==> src/rtl/nand_pkg.sv <==
// Shared types and constants for the NAND command path: latch selection,
// interface timing, ONFI opcodes and the command sequencer state set.
package nand_pkg;

    typedef enum logic {
        LATCH_CMD,
        LATCH_ADDR
    } latch_t;

    localparam int t_wp  = 2;
    localparam int t_wh  = 2;
    localparam int t_clh = 2;
    localparam int t_wb  = 10;

    localparam logic [7:0] OP_READ         = 8'h00;
    localparam logic [7:0] OP_READ_CONFIRM = 8'h30;
    localparam logic [7:0] OP_READ_STATUS  = 8'h70;
    localparam logic [7:0] OP_READ_ID      = 8'h90;
    localparam logic [7:0] OP_RESET        = 8'hFF;

    localparam int DLY_W = 16;

    typedef enum logic [2:0] {
        S_IDLE,
        S_CMD1,
        S_ADDR,
        S_CMD2,
        S_WAIT_WB,
        S_WAIT_RB,
        S_DONE
    } seq_state_t;

    typedef enum logic [1:0] {
        PH_ISSUE,
        PH_ACK,
        PH_DRAIN
    } phase_t;

    function automatic logic [2:0] clamp_addr_cnt(input logic [2:0] cnt, input logic [2:0] max_cnt);
        return (cnt > max_cnt) ? max_cnt : cnt;
    endfunction

endpackage

==> src/rtl/nand_delay_counter.sv <==
// Loadable down-counter; expired flags the last counted cycle so a wait of
// N cycles lasts exactly N cycles after the load edge.
module nand_delay_counter
    import nand_pkg::*;
(
    input  logic             clk,
    input  logic             nreset,
    input  logic             load,
    input  logic [DLY_W-1:0] load_val,
    input  logic             en,
    output logic             expired
);

    logic [DLY_W-1:0] count_q;

    always_ff @(posedge clk or negedge nreset) begin
        if (!nreset) begin
            count_q <= '0;
        end else if (load) begin
            count_q <= load_val;
        end else if (en && (count_q != '0)) begin
            count_q <= count_q - 1'b1;
        end
    end

    assign expired = (count_q <= DLY_W'(1));

endmodule

==> src/rtl/nand_cmd_sequencer.sv <==
// Runs one NAND command transaction (CMD1, address bytes, optional CMD2,
// optional tWB + R/B# wait) over the CLE/ALE latch units.
module nand_cmd_sequencer
    import nand_pkg::*;
#(
    parameter int T_WB       = t_wb,
    parameter int RB_TIMEOUT = 65535,
    parameter int MAX_ADDR   = 5
) (
    input  logic        clk,
    input  logic        nreset,
    input  logic        req_valid,
    output logic        req_ready,
    input  logic [7:0]  req_cmd1,
    input  logic [39:0] req_addr,
    input  logic [2:0]  req_addr_cnt,
    input  logic        req_cmd2_en,
    input  logic [7:0]  req_cmd2,
    input  logic        req_wait_rb,
    output logic        done,
    output logic        timeout,
    output logic        cmd_activate,
    output logic        addr_activate,
    output logic [15:0] latch_data,
    input  logic        cmd_busy,
    input  logic        addr_busy,
    input  logic        nand_rb
);

    localparam logic [2:0]       MAX_ADDR_W   = 3'(MAX_ADDR);
    localparam logic [DLY_W-1:0] T_WB_W       = DLY_W'(T_WB);
    localparam logic [DLY_W-1:0] RB_TIMEOUT_W = DLY_W'(RB_TIMEOUT);

    seq_state_t state_q, state_d;
    phase_t     phase_q, phase_d;
    seq_state_t after_cmd1, after_addr, after_cmd2;
    latch_t     latch_sel;

    logic        live_q;
    logic [7:0]  cmd1_q, cmd2_q, addr_byte, latch_byte;
    logic [39:0] addr_q;
    logic [2:0]  cnt_q, addr_idx_q;
    logic        cmd2_en_q, wait_rb_q, timeout_q;
    logic        accept, busy_cur, latch_free, last_addr;
    logic        dly_load, dly_en, dly_expired;
    logic [DLY_W-1:0] dly_load_val;

    assign accept     = req_valid && req_ready;
    assign latch_sel  = (state_q == S_ADDR) ? LATCH_ADDR : LATCH_CMD;
    assign busy_cur   = (latch_sel == LATCH_ADDR) ? addr_busy : cmd_busy;
    assign latch_free = (phase_q == PH_DRAIN) && !busy_cur;
    assign last_addr  = (addr_idx_q == cnt_q - 3'd1);

    assign after_cmd2 = wait_rb_q ? S_WAIT_WB : S_DONE;
    assign after_addr = cmd2_en_q ? S_CMD2 : after_cmd2;
    assign after_cmd1 = (cnt_q != 3'd0) ? S_ADDR : after_addr;

    always_ff @(posedge clk or negedge nreset) begin
        if (!nreset) begin
            state_q <= S_IDLE;
            phase_q <= PH_ISSUE;
        end else begin
            state_q <= state_d;
            phase_q <= phase_d;
        end
    end

    always_comb begin
        state_d = state_q;
        phase_d = phase_q;
        case (state_q)
            S_IDLE: begin
                if (accept) begin
                    state_d = S_CMD1;
                    phase_d = PH_ISSUE;
                end
            end
            S_CMD1, S_ADDR, S_CMD2: begin
                case (phase_q)
                    PH_ISSUE: phase_d = PH_ACK;
                    PH_ACK:   if (busy_cur) phase_d = PH_DRAIN;
                    default: begin
                        if (!busy_cur) begin
                            phase_d = PH_ISSUE;
                            if (state_q == S_CMD1)      state_d = after_cmd1;
                            else if (state_q == S_CMD2) state_d = after_cmd2;
                            else if (last_addr)         state_d = after_addr;
                        end
                    end
                endcase
            end
            S_WAIT_WB: if (dly_expired) state_d = S_WAIT_RB;
            // A ready R/B# on the limit cycle still counts as success.
            S_WAIT_RB: if (nand_rb || dly_expired) state_d = S_DONE;
            S_DONE:    state_d = S_IDLE;
            default:   state_d = S_IDLE;
        endcase
    end

    always_ff @(posedge clk or negedge nreset) begin
        if (!nreset) begin
            live_q     <= 1'b0;
            cmd1_q     <= '0;
            cmd2_q     <= '0;
            addr_q     <= '0;
            cnt_q      <= '0;
            cmd2_en_q  <= 1'b0;
            wait_rb_q  <= 1'b0;
            addr_idx_q <= '0;
            timeout_q  <= 1'b0;
        end else begin
            live_q <= 1'b1;
            if (accept) begin
                cmd1_q     <= req_cmd1;
                cmd2_q     <= req_cmd2;
                addr_q     <= req_addr;
                cnt_q      <= clamp_addr_cnt(req_addr_cnt, MAX_ADDR_W);
                cmd2_en_q  <= req_cmd2_en;
                wait_rb_q  <= req_wait_rb;
                addr_idx_q <= '0;
                timeout_q  <= 1'b0;
            end else if ((state_q == S_ADDR) && latch_free) begin
                addr_idx_q <= addr_idx_q + 3'd1;
            end
            if ((state_q == S_WAIT_RB) && (state_d == S_DONE)) begin
                timeout_q <= !nand_rb;
            end
        end
    end

    // One counter serves both waits: reloaded on entry to each.
    assign dly_load     = ((state_q != S_WAIT_WB) && (state_d == S_WAIT_WB)) ||
                          ((state_q == S_WAIT_WB) && (state_d == S_WAIT_RB));
    assign dly_load_val = (state_q == S_WAIT_WB) ? RB_TIMEOUT_W : T_WB_W;
    assign dly_en       = (state_q == S_WAIT_WB) || (state_q == S_WAIT_RB);

    nand_delay_counter u_delay (
        .clk      (clk),
        .nreset   (nreset),
        .load     (dly_load),
        .load_val (dly_load_val),
        .en       (dly_en),
        .expired  (dly_expired)
    );

    always_comb begin
        case (addr_idx_q)
            3'd0:    addr_byte = addr_q[7:0];
            3'd1:    addr_byte = addr_q[15:8];
            3'd2:    addr_byte = addr_q[23:16];
            3'd3:    addr_byte = addr_q[31:24];
            3'd4:    addr_byte = addr_q[39:32];
            default: addr_byte = 8'h00;
        endcase
    end

    always_comb begin
        req_ready     = live_q && (state_q == S_IDLE) && !cmd_busy && !addr_busy;
        done          = (state_q == S_DONE);
        timeout       = done && timeout_q;
        cmd_activate  = 1'b0;
        addr_activate = 1'b0;
        latch_byte    = 8'h00;
        case (state_q)
            S_CMD1:  latch_byte = cmd1_q;
            S_ADDR:  latch_byte = addr_byte;
            S_CMD2:  latch_byte = cmd2_q;
            default: latch_byte = 8'h00;
        endcase
        if ((phase_q == PH_ISSUE) &&
            ((state_q == S_CMD1) || (state_q == S_ADDR) || (state_q == S_CMD2))) begin
            if (latch_sel == LATCH_ADDR) addr_activate = 1'b1;
            else                         cmd_activate  = 1'b1;
        end
        latch_data = {8'h00, latch_byte};
    end

endmodule

==> config.mk <==
export PLATFORM = ihp-sg13g2
export DESIGN_NAME = nand_cmd_sequencer
export DESIGN_NICKNAME = d
export VERILOG_FILES = /design/src/rtl/nand_pkg.sv /design/src/rtl/nand_delay_counter.sv /design/src/rtl/nand_cmd_sequencer.sv
export SDC_FILE = /design/constraint.sdc
export NUM_CORES = 1
export LEC_CHECK = 0
export BUFFER_PORTS_ARGS = -buffer_cell sg13g2_buf_2
export CAP_MARGIN = 10
export CORE_MARGIN = 24
export CORE_UTILIZATION = 58
export DETAILED_ROUTE_END_ITERATION = 16
export PLACE_DENSITY_LB_ADDON = 0.12
export SLEW_MARGIN = 10
export SYNTH_ARGS = -nofsm -noshare
export SYNTH_HDL_FRONTEND = slang
export SYNTH_SLANG_ARGS = --single-unit
==> constraint.sdc <==
create_clock -name clk -period 2.83 [get_ports clk]
set_clock_uncertainty 0.1 [all_clocks]
set_input_delay 0 -clock clk [delete_from_list [all_inputs] [get_ports clk]]
set_output_delay 0 -clock clk [all_outputs]
set_load 0.005 [all_outputs]
==> flow_summary_export.csv, run 1 <==
group,metric,value,unit
pwr,switching_power,1.177,mW
logic_synthesis,synth_cells,425,
floorplanning,die_h,166.4,um
cts,cts_buffers,17,
pwr,ir_drop,4196,uV
logic_synthesis,syn_area,8134,um2
critical_path,path_common_cell,"buf_1",
grt,grt_max_degree,17,
timing,hold_ws,0.09354,ns
timing,hold_viol,0,
cts,htreeDepth,4,
critical_path,start_kind,"register",
floorplanning,die_area,27700,um2
timing,slew_violations,0,
placement,placed_area,8845,um2
placement,hpwl,11910,um
drt,antenna_left,0,
timing,timing.setup.tns,0,ns
cts,clk_latency,0.34,ns
pwr,clkPwrFrac,15.6,%
critical_path,path_delay_family,"simple AND/OR/NAND/NOR gates",
timing,tightestPinTransition,0.4033,ns
floorplanning,taps,0,
cts,clock_path_buffers,2,
grt,grt_first_pass_wirelength,25710,um
placement,place.gp.congestion,0.5262,
logic_synthesis,synth_cell_type_count,33,
pwr,powerDensity,466.6,nW/um2
grt,overflow,0,
timing,relSlewSlack,83.91,%
final_layout,instances_no_fill,604,
critical_path,crit_required,2.94,ns
cts,cts_sinks,87,
pwr,p_int,3.666,mW
floorplanning,pin_count,88,
drt,drc,0,
timing,drv_fanout,1,
final_layout,layout_common_cells,"dfrbpq_1 (87), buf_2 (79), mux2_1 (78)",
grt,grt_pass1_vias,3883,
placement,dp_cells,511,
final_layout,fin_area,10380,um2
floorplanning,start_util,60.75,%
critical_path,crit_path_end_kind,"register",
final_layout,n_antenna_cell,0,
floorplanning,rows,30,
floorplanning,die_w,166.4,um
critical_path,cp_slowest_cell,"nand2_1",
final_layout,fin_nets,664,
cts,cts_tree,"built",
timing,period_share,76.37,%
placement,numPortBuffers,79,
drt,wirelength,16290,um
logic_synthesis,avgSynthCellArea,19.14,um2
logic_synthesis,yosys_warnings,1,
drt,firstDrtPassIters,4,
worst_hold_path,hp-class,"input port to register",
cts,path_clk_slew,0.04,ns
drt,viasPerCell,6.028,
timing,max_freq,462.7,MHz
drt,wl_per_cell,26.97,um
timing,fin_crit,2.161,ns
flow_run,drv_cap,0,
pwr,leakage,280.4,nW
grt,grt_antenna_before_repair,0,
drt,drtIter0Drc,200,
pwr,pwr-share-comb,28.0,%
critical_path,path_buf_inv,3,
floorplanning,core_region_area,13390,um2
status,violations,"fanout limit",
status,run_status,"finished with violations",
pwr,finalPower,4.843,mW
final_layout,area_growth,27.62,%
critical_path,cp_cell_sequence,"buf_1, or2_1, nor4_1, nand2_1, buf_1, buf_1, mux2_1",
grt,grt_util_all_layers,8.024,%
critical_path,slowest_delay,0.37,ns
critical_path,critPathKind,"register to register",
critical_path,crit_arrival,2.28,ns
final_layout,drive_gt1_share,16.56,%
critical_path,worstPathMaxFanout,8,
cts,cts_root_buffer,"buf_4",
pwr,p_seq_share,56.5,%
timing,setup_viol,0,
drt,vias,3641,
pwr,switching_share,24.30,%
logic_synthesis,ys_ff_latch,87,
final_layout,layout_commonest_cell,"dfrbpq_1",
cts,cts_setup_buffers,0,
logic_synthesis,yosysSeqAreaShare,52.40,%
timing,rsz0062_at_grt,"no",
[registers in the layout (all words and copies together), names as in the netlist, 2 cells and up]
register         flops
phase_q              2
cnt_q                3
state_q              3
u_delay.count_q     16
addr_q              40
cmd2_q               8
cmd1_q               8
addr_idx_q           3
[cells in the mapped netlist]
cell | n | area [um2]
nor3_1 | 11 | 99.79
o21ai_1 | 33 | 299.4
xnor2_1 | 5 | 72.58
a21oi_1 | 12 | 108.9
or2_1 | 10 | 90.72
nor4_2 | 2 | 43.55
a221oi_1 | 3 | 43.55
nor2_1 | 25 | 181.4
nand4_1 | 2 | 21.77
tielo | 1 | 7.258
and2_1 | 9 | 81.65
nand2_1 | 20 | 145.2
buf_8 | 3 | 70.76
buf_1 | 29 | 210.5
buf_2 | 4 | 36.29
nand2b_1 | 15 | 136.1
tiehi | 1 | 7.258
inv_1 | 8 | 43.55
xor2_1 | 3 | 43.55
nor2b_2 | 1 | 12.70
mux4_1 | 1 | 38.10
a22oi_1 | 26 | 282.1
or3_1 | 2 | 25.40
nor4_1 | 7 | 76.20
dfrbpq_1 | 87 | 4262
nand3b_1 | 1 | 12.70
mux2_1 | 78 | 1415
nor2b_1 | 13 | 117.9
a21o_1 | 3 | 38.10
and4_1 | 2 | 29.03
or4_1 | 1 | 14.52
nand3_1 | 6 | 54.43
nor2_2 | 1 | 10.89
[routing by layer]
metal | track usage (%) | up-vias | share of wire (%) | wire, um
Metal3 | 12.58 | 88 | 45 | 7274
Metal4 | 0 | 0 | 3.2 | 515
Metal1 | - | 1919 | - | -
Metal5 | 0 | - | 0 | 0
Metal2 | 20.38 | 1634 | 52 | 8497
[power groups by stage]
stage | Combinational [mW] | Clock, mW | Sequential, mW
2_1_floorplan | 1.00 | 0 | 2.65
3_3_place_gp | 1.26 | 0 | 2.73
3_5_place_dp | 1.28 | 0 | 2.75
4_1_cts | 1.35 | 0.760 | 2.74
5_1_grt | 1.50 | 0.807 | 2.79
6_report | 1.35 | 0.755 | 2.73
[worst paths after layout]
| path | from | end | slack, ns | depth (start not counted) |
|---|---|---|---|---|
| max | state_q[1]$_DFF_PN0_ | addr_q[32]$_DFFE_PN0P_ | 0.67 | 7 |
| min | nand_rb | timeout_q$_DFFE_PN0P_ | 0.09 | 3 |
| max reg2reg | state_q[1]$_DFF_PN0_ | addr_q[32]$_DFFE_PN0P_ | 0.67 | 7 |
| min reg2reg | u_delay.count_q[10]$_DFFE_PN0P_ | u_delay.count_q[10]$_DFFE_PN0P_ | 0.21 | 2 |
| max in group asynchronous | nreset | cmd2_q[0]$_DFFE_PN0P_ | 1.64 | 6 |
| min in group asynchronous | nreset | addr_q[0]$_DFFE_PN0P_ | 0.32 | 3 |
[area by class of cell]
class                      instances  area (um2)
fill                             517        3010
sequential                        87        4262
timing repair buffer             182        2072
clock inverter                     9       48.99
tie                                9       65.32
clock buffer                      17       391.9
multi-input combinational        292        3496
inverter                           8       43.55
[logic make-up (layout without fill, tap and decap cells)]
group | after synthesis | count (layout) | synth area share (%)
AND/OR/NAND/NOR | 128 | 128 | 14.19
flip-flops | 87 | 87 | 52.40
XOR/XNOR | 8 | 8 | 1.428
multiplexers | 79 | 79 | 17.87
AO/OA/AOI/OAI | 77 | 77 | 9.492
buffers and inverters | 44 | 216 | 4.440
other | 2 | 9 | 0.1785
[tightest hold or removal path: stages]
cell and delay (ns):
dlygate4sd3_1 0.34, buf_2 0.09, a21oi_1 0.06
[per-stage QoR]
| stage | setup slack, ns | utilization, % |
|---|---|---|
| floorplan | 1.206 | - |
| global placement | 0.7570 | 66.06 |
| detailed placement | 0.7216 | 66.06 |
| CTS | 0.6501 | 77.52 |
| global route | 0.4965 | 77.52 |
| finish | 0.6687 | 77.52 |
[timing repair]
item	4_1_cts	5_1_grt
gates resized for setup	0	0
setup endpoints to repair	0	0
hold buffers	67	0
endpoints found under the hold margin	89	0
Note: power is estimated with default switching activity, not from simulation.
==> run 2: changes to the inputs <==
Settings changed: ABC_AREA from default to 1, CORE_UTILIZATION 58 to 51.
Clock period 2.83 ns to 1.9 ns, I/O delays scaled along.
==> run 2 against run 1 <==
Effect of this change:
- the run still ends with fanout limit unresolved
- worst hold slack worse by 0.0081 ns
- largest cell class unchanged
- global-route usage is 0.36 points lower
- critical path depth is 1 higher
- combinational power is 33% lower
- wire length is 5.1% higher
- synthesized cell count is 8.5% higher
==> flow_summary_export.csv, run 2 <==
group,metric,value,unit
status,run_status,"finished with violations",
status,violations,"fanout limit",
cts,cts_tree,"built",
placement,dp_slack,0.1386,ns
timing,relSlewSlack,88.27,%
cts,clk_latency,0.34,ns
critical_path,slowest_delay,0.23,ns
final_layout,area_growth,29.73,%
floorplanning,pin_count,88,
grt,grt_max_degree,17,
critical_path,path_delay_family,"buffers and inverters",
final_layout,fin_nets,717,
logic_synthesis,yosys_warnings,1,
final_layout,largest_register_ff_count,40,
critical_path,crit_arrival,1.84,ns
timing,setup_viol,0,
logic_synthesis,synth_xor_area_share,1.983,%
critical_path,crit_path_end_kind,"register",
drt,wl_metal4,417,um
logic_synthesis,ys_top_cells_by_area,"dfrbpq_1 (53%), mux2_1 (13%), nand2_1 (7.9%)",
cts,clock_path_buffers,2,
drt,viasPerCell,5.766,
floorplanning,start_util,53.13,%
floorplanning,die_h,173.6,um
cts,path_clk_slew,0.04,ns
logic_synthesis,synth_common_cells,"nand2_1 (88), dfrbpq_1 (87), mux2_1 (57)",
placement,hpwl,12840,um
critical_path,crit_required,2.01,ns
placement,place.gp.congestion,0.5233,
flow_run,drv_cap,0,
final_layout,n_antenna_cell,0,
logic_synthesis,yosysTopAreaCell,"dfrbpq_1",
timing,rsz0062_at_grt,"no",
logic_synthesis,synth_cells,461,
grt,grt_pass1_vias,4021,
critical_path,cp_slowest_cell,"dfrbpq_1",
critical_path,worstPathMaxFanout,8,
timing,layout_setup_ws,0.1720,ns
cts,cts_buffers,17,
timing,slew_violations,0,
logic_synthesis,yosysSeqAreaShare,52.95,%
logic_synthesis,synth_cell_type_count,34,
cts,cts_sinks,87,
timing,drv_fanout,1,
pwr,ir_drop,10460,uV
timing,hold_viol,0,
logic_synthesis,synth_compound_area_share,6.777,%
floorplanning,taps,0,
logic_synthesis,ys_ff_latch,87,
logic_synthesis,synth-simple-area-share,19.34,%
drt,firstDrtPassIters,4,
cts,htreeDepth,4,
timing,tightestPinTransition,0.2942,ns
floorplanning,core_region_area,15150,um2
placement,numPortBuffers,79,
logic_synthesis,avgSynthCellArea,17.46,um2
logic_synthesis,synth_ff_type,"dfrbpq_1",
timing,timing.setup.tns,0,ns
final_layout,reg_top3,"addr_q: 40 flops, u_delay.count_q: 16 flops",
critical_path,path_buf_inv,3,
drt,drc,0,
cts,cts_root_buffer,"buf_4",
critical_path,cp_cell_sequence,"nor2_1, nand3_1, nor3_1, nand2_2, buf_2, buf_1, buf_1, mux2_1",
grt,overflow,0,
pwr,powerDensity,518.2,nW/um2
timing,max_freq,578.7,MHz
drt,dr_wl_metal3,7356,um
final_layout,top_register,"addr_q",
pwr,finalPower,5.412,mW
critical_path,path_common_cell,"buf_1",
grt,grt_first_pass_wirelength,26500,um
final_layout,drive_gt1_share,18.42,%
grt,grt_util_all_layers,7.668,%
logic_synthesis,muxShareOfSynthArea,12.85,%
timing,fin_crit,1.728,ns
drt,wirelength,17110,um
drt,antenna_left,0,
final_layout,layout_common_cells,"nand2_1 (87), dfrbpq_1 (87), buf_2 (82)",
drt,vias,3788,
logic_synthesis,synth_top_area_share,52.95,%
worst_hold_path,hp-class,"input port to register",
pwr,leakage,379.3,nW
logic_synthesis,synth_comb_area_leader,"simple AND/OR/NAND/NOR gates",
critical_path,start_kind,"register",
grt,grt_antenna_before_repair,0,
floorplanning,die_area,30150,um2
floorplanning,rows,32,
timing,period_share,90.95,%
logic_synthesis,syn_area,8050,um2
drt,wl_per_cell,26.04,um
drt,drtIter0Drc,210,
drt,metal2_length,9327,um
critical_path,critPathKind,"register to register",
floorplanning,die_w,173.6,um
logic_synthesis,synthMostInstantiatedCell,"nand2_1",
==> run 2: changes by cell type after synthesis, moves of 12 or more <==
cell and change:
nand4_1 +13, nand2b_1 -14, nand2_1 +68, inv_1 +25
mux2_1 -21, nand3_1 +24, o21ai_1 -18, nor2b_1 -12
==> run 2: layer usage <==
layer   GRT usage, %  up-vias  part of all wire [%]
Metal1             -     2001                     -
Metal2         19.35     1727                    55
Metal3         11.94       58                    43
Metal4        0.2333        2                   2.4
Metal5             0        -                 0.058
==> run 2: final timing paths <==
path / endpoint / cells after the start / startpoint / slack [ns]
setup / recovery: addr_q[30]$_DFFE_PN0P_ / 8 / state_q[0]$_DFF_PN0_ / 0.17
hold / removal: timeout_q$_DFFE_PN0P_ / 3 / nand_rb / 0.09
setup reg to reg: addr_q[30]$_DFFE_PN0P_ / 8 / state_q[0]$_DFF_PN0_ / 0.17
hold reg to reg: u_delay.count_q[8]$_DFFE_PN0P_ / 2 / u_delay.count_q[8]$_DFFE_PN0P_ / 0.20
max in group asynchronous: addr_q[35]$_DFFE_PN0P_ / 5 / nreset / 0.91
min in group asynchronous: cmd2_q[7]$_DFFE_PN0P_ / 3 / nreset / 0.31
==> run 2: repair_timing <==
| item | CTS | global route |
|---|---|---|
| setup endpoints to repair | 0 | 14 |
| gates resized for setup | 0 | 2 |
| hold endpoints to repair | 73 | 4 |
| setup buffers | 0 | 4 |
| hold buffers | 65 | 1 |
==> run 2: kinds of logic (layout without fill, tap and decap cells) <==
| logic type | after synthesis | count (layout) |
|---|---|---|
| compound gates | 56 | 56 |
| mux | 57 | 57 |
| buf+inv | 65 | 254 |
| simple gates | 183 | 183 |
| other cells | 2 | 9 |
| xor+xnor | 11 | 11 |
| flops | 87 | 87 |
==> run 2: cell type report <==
cell class | instances | area [um2]
inverter | 38 | 225.0
tie | 9 | 65.32
timing repair buffer | 190 | 2150
clock inverter | 9 | 48.99
multi-input combinational | 307 | 3300
fill | 687 | 4710
clock buffer | 17 | 391.9
sequential | 87 | 4262
==> run 2: worst register-to-register path, stage delays in order, from the launching register on <==
cell and delay (ns):
dfrbpq_1 0.23, nor2_1 0.13, nand3_1 0.09, nor3_1 0.16, nand2_2 0.15, buf_2 0.16, buf_1 0.18, buf_1 0.21
mux2_1 0.18
==> run 2: stage by stage <==
| step | cell area, um2 | std cells | hold WS [ns] | utilization, % |
|---|---|---|---|---|
| 6_report | 10440 | 657 | 0.08543 | 68.92 |
| 3_3_place_gp | 8881 | 561 | 0.06915 | 58.61 |
| 5_1_grt | 10440 | 657 | 0.06790 | 68.92 |
| 4_1_cts | 10380 | 652 | 0.01312 | 68.52 |
| 3_5_place_dp | 8881 | 561 | 0.07234 | 58.61 |
| 2_1_floorplan | 8101 | 468 | -0.06559 | - |
==> run 2: power breakdown <==
group	internal, mW	switching, mW
logic	0.500	0.412
clock network	0.649	0.469
registers	3.16	0.220
total	4.31	1.10
==> run 3: changes to the inputs <==
Settings changed: CORE_UTILIZATION 51 to 31.
==> run 3 against run 2 <==
Effect of this change:
- the flow still finishes with violations (fanout limit)
- cell area increased by 4.3%
- critical path depth increased by 6
- combinational power increased by 3.3%
- critical path type unchanged
- sequential power about the same
- worst hold slack improved by 0.037 ns
- register-to-register slack about the same
- largest power group unchanged
- critical endpoint is now u_delay.count_q[4]$_DFFE_PN0P_
- worst setup slack improved by 0.014 ns
- sequential cell count unchanged
==> flow_summary_export.csv, run 3 (same netlist as run 2, synthesis figures left out) <==
group,metric,value,unit
status,violations,"fanout limit",
grt,overflow,0,
floorplanning,die_w,209.2,um
final_layout,largest_register_ff_count,40,
floorplanning,taps,0,
final_layout,instances_no_fill,665,
critical_path,critPathKind,"register to register",
drt,antenna_left,0,
cts,htreeDepth,4,
timing,tightestPinTransition,0.3167,ns
cts,cts_tree,"built",
drt,firstDrtPassIters,4,
worst_hold_path,whs_path_depth,3,
timing,relSlewSlack,87.37,%
placement,placed_area,8923,um2
floorplanning,rows,41,
critical_path,reg2reg_depth,14,
worst_hold_path,hold_end,"timeout_q$_DFFE_PN0P_",
critical_path,r2r_end,"u_delay.count_q[4]$_DFFE_PN0P_",
timing,drv_fanout,1,
final_layout,seq_area,4262,um2
final_layout,multi_input_area,3297,um2
cts,clock_path_buffers,2,
timing,rsz0062_at_grt,"no",
status,run_status,"finished with violations",
flow_run,drv_cap,0,
critical_path,r2r_slack,0.19,ns
drt,dr_wl_metal3,7771,um
placement,dp_slack,0.1613,ns
placement,numPortBuffers,79,
grt,grt_antenna_before_repair,0,
timing,period_share,90.20,%
final_layout,n_antenna_cell,0,
drt,wl_per_cell,27.82,um
pwr,ir_drop,5711,uV
final_layout,area_growth,35.32,%
timing,slew_violations,0,
critical_path,crit_arrival,1.79,ns
placement,dp_cells,565,
drt,drc,0,
timing,fin_crit,1.714,ns
critical_path,worstPathMaxFanout,5,
drt,drtIter0Drc,183,
grt,grt_max_degree,17,
critical_path,crit-reg2reg-launch,"state_q[1]$_DFF_PN0_",
worst_hold_path,hp-class,"input port to register",
drt,wl_metal4,482,um
final_layout,drive_gt1_share,17.74,%
grt,grt_util_all_layers,5.669,%
final_layout,fillCellCount,1517,
placement,hpwl,14400,um
cts,cts_root_buffer,"buf_8",
cts,cts_buffers,17,
pwr,powerDensity,568.8,nW/um2
pwr,finalPower,6.196,mW
final_layout,fin_area,10890,um2
drt,wirelength,18500,um
cts,path_clk_slew,0.03,ns
timing,setup_viol,0,
timing,max_freq,583.5,MHz
grt,grt_pass1_vias,4081,
final_layout,layout_commonest_cell,"nand2_1",
critical_path,start_kind,"register",
timing,hold_viol,0,
drt,viasPerCell,5.768,
cts,cts_sinks,87,
final_layout,layout_common_cells,"nand2_1 (88), dfrbpq_1 (87), buf_2 (80)",
timing,layout_setup_ws,0.1862,ns
floorplanning,die_h,209.2,um
final_layout,reg_top3,"addr_q: 40 flops, u_delay.count_q: 16 flops",
pwr,leakage,955.4,nW
cts,clk_latency,0.30,ns
floorplanning,start_util,32.30,%
final_layout,fin_nets,725,
worst_hold_path,min-delay-start,"nand_rb",
final_layout,top_register,"addr_q",
critical_path,crit_required,1.97,ns
drt,metal2_length,10240,um
drt,vias,3836,
floorplanning,die_area,43740,um2
placement,place.gp.congestion,0.4949,
floorplanning,pin_count,88,
critical_path,crit_path_end_kind,"register",
floorplanning,core_region_area,24920,um2
grt,grt_first_pass_wirelength,28270,um
timing,timing.setup.tns,0,ns
[run 3: changes by cell type in the layout (fill, tap and decap cells not counted)]
cell,before,now
buf_2,82,80
nand2_1,87,88
buf_8,17,2
inv_2,4,3
buf_1,40,45
buf_16,0,16
inv_1,41,42
dlygate4sd3_1,66,70
nand2_2,4,3
[run 3: per-stage QoR]
step / hold WS, ns / util (%)
final: 0.1226 / 43.71
after global routing: 0.1075 / 43.71
after CTS: 0.1063 / 43.60
after detailed placement: 0.06221 / 35.81
after global placement: 0.05574 / 35.81
after floorplan: -0.06559 / -
[run 3: report_power, final]
| part | total [mW] | internal [mW] | switching, mW |
|---|---|---|---|
| logic | 0.941 | 0.511 | 0.430 |
| clock network | 1.87 | 1.27 | 0.593 |
| registers | 3.39 | 3.17 | 0.221 |
| total | 6.20 | 4.95 | 1.24 |
[run 3: layout make-up]
| class | count | area share, % |
|---|---|---|
| Clock buffer | 17 | 6.879 |
| Tie cell | 9 | 0.5996 |
| Multi-Input combinational cell | 307 | 30.26 |
| Inverter | 38 | 2.049 |
| Timing Repair Buffer | 198 | 20.64 |
| Sequential cell | 87 | 39.12 |
| Clock inverter | 9 | 0.4497 |
[run 3: worst max-delay path by stage]
stage	startpoint	end
after CTS	state_q[1]$_DFF_PN0_	u_delay.count_q[6]$_DFFE_PN0P_
after floorplan	u_delay.count_q[1]$_DFFE_PN0P_	u_delay.count_q[13]$_DFFE_PN0P_
after detailed placement	state_q[1]$_DFF_PN0_	u_delay.count_q[6]$_DFFE_PN0P_
after global routing	state_q[1]$_DFF_PN0_	u_delay.count_q[4]$_DFFE_PN0P_
after global placement	state_q[0]$_DFF_PN0_	addr_q[21]$_DFFE_PN0P_
final	state_q[1]$_DFF_PN0_	u_delay.count_q[4]$_DFFE_PN0P_
[run 3: routing by layer]
metal | vias up | share of wire, % | global-route usage, %
Metal1 | 2031 | - | -
Metal2 | 1739 | 55 | 14.28
Metal3 | 62 | 42 | 8.846
Metal4 | 4 | 2.6 | 0.1376
Metal5 | - | 0.038 | 0
[run 3: worst max-delay path, cell delays in order, from the launching register on]
cell      delay, ns
dfrbpq_1       0.22
inv_1          0.10
nor3_2         0.13
inv_1          0.09
nand2_1        0.06
nand3_1        0.15
inv_2          0.09
o21ai_1        0.06
a21oi_1        0.07
nor3_1         0.05
nor2b_1        0.12
nand2_2        0.13
buf_1          0.12
nand4_1        0.05
nand2_1        0.05
[run 3: repair_timing]
item                                    4_1_cts  5_1_grt
endpoints found under the hold margin        74        0
endpoints found under the setup margin        0        2
hold buffers                                 70        0
setup buffers                                 0        4
resized for setup                             0        0
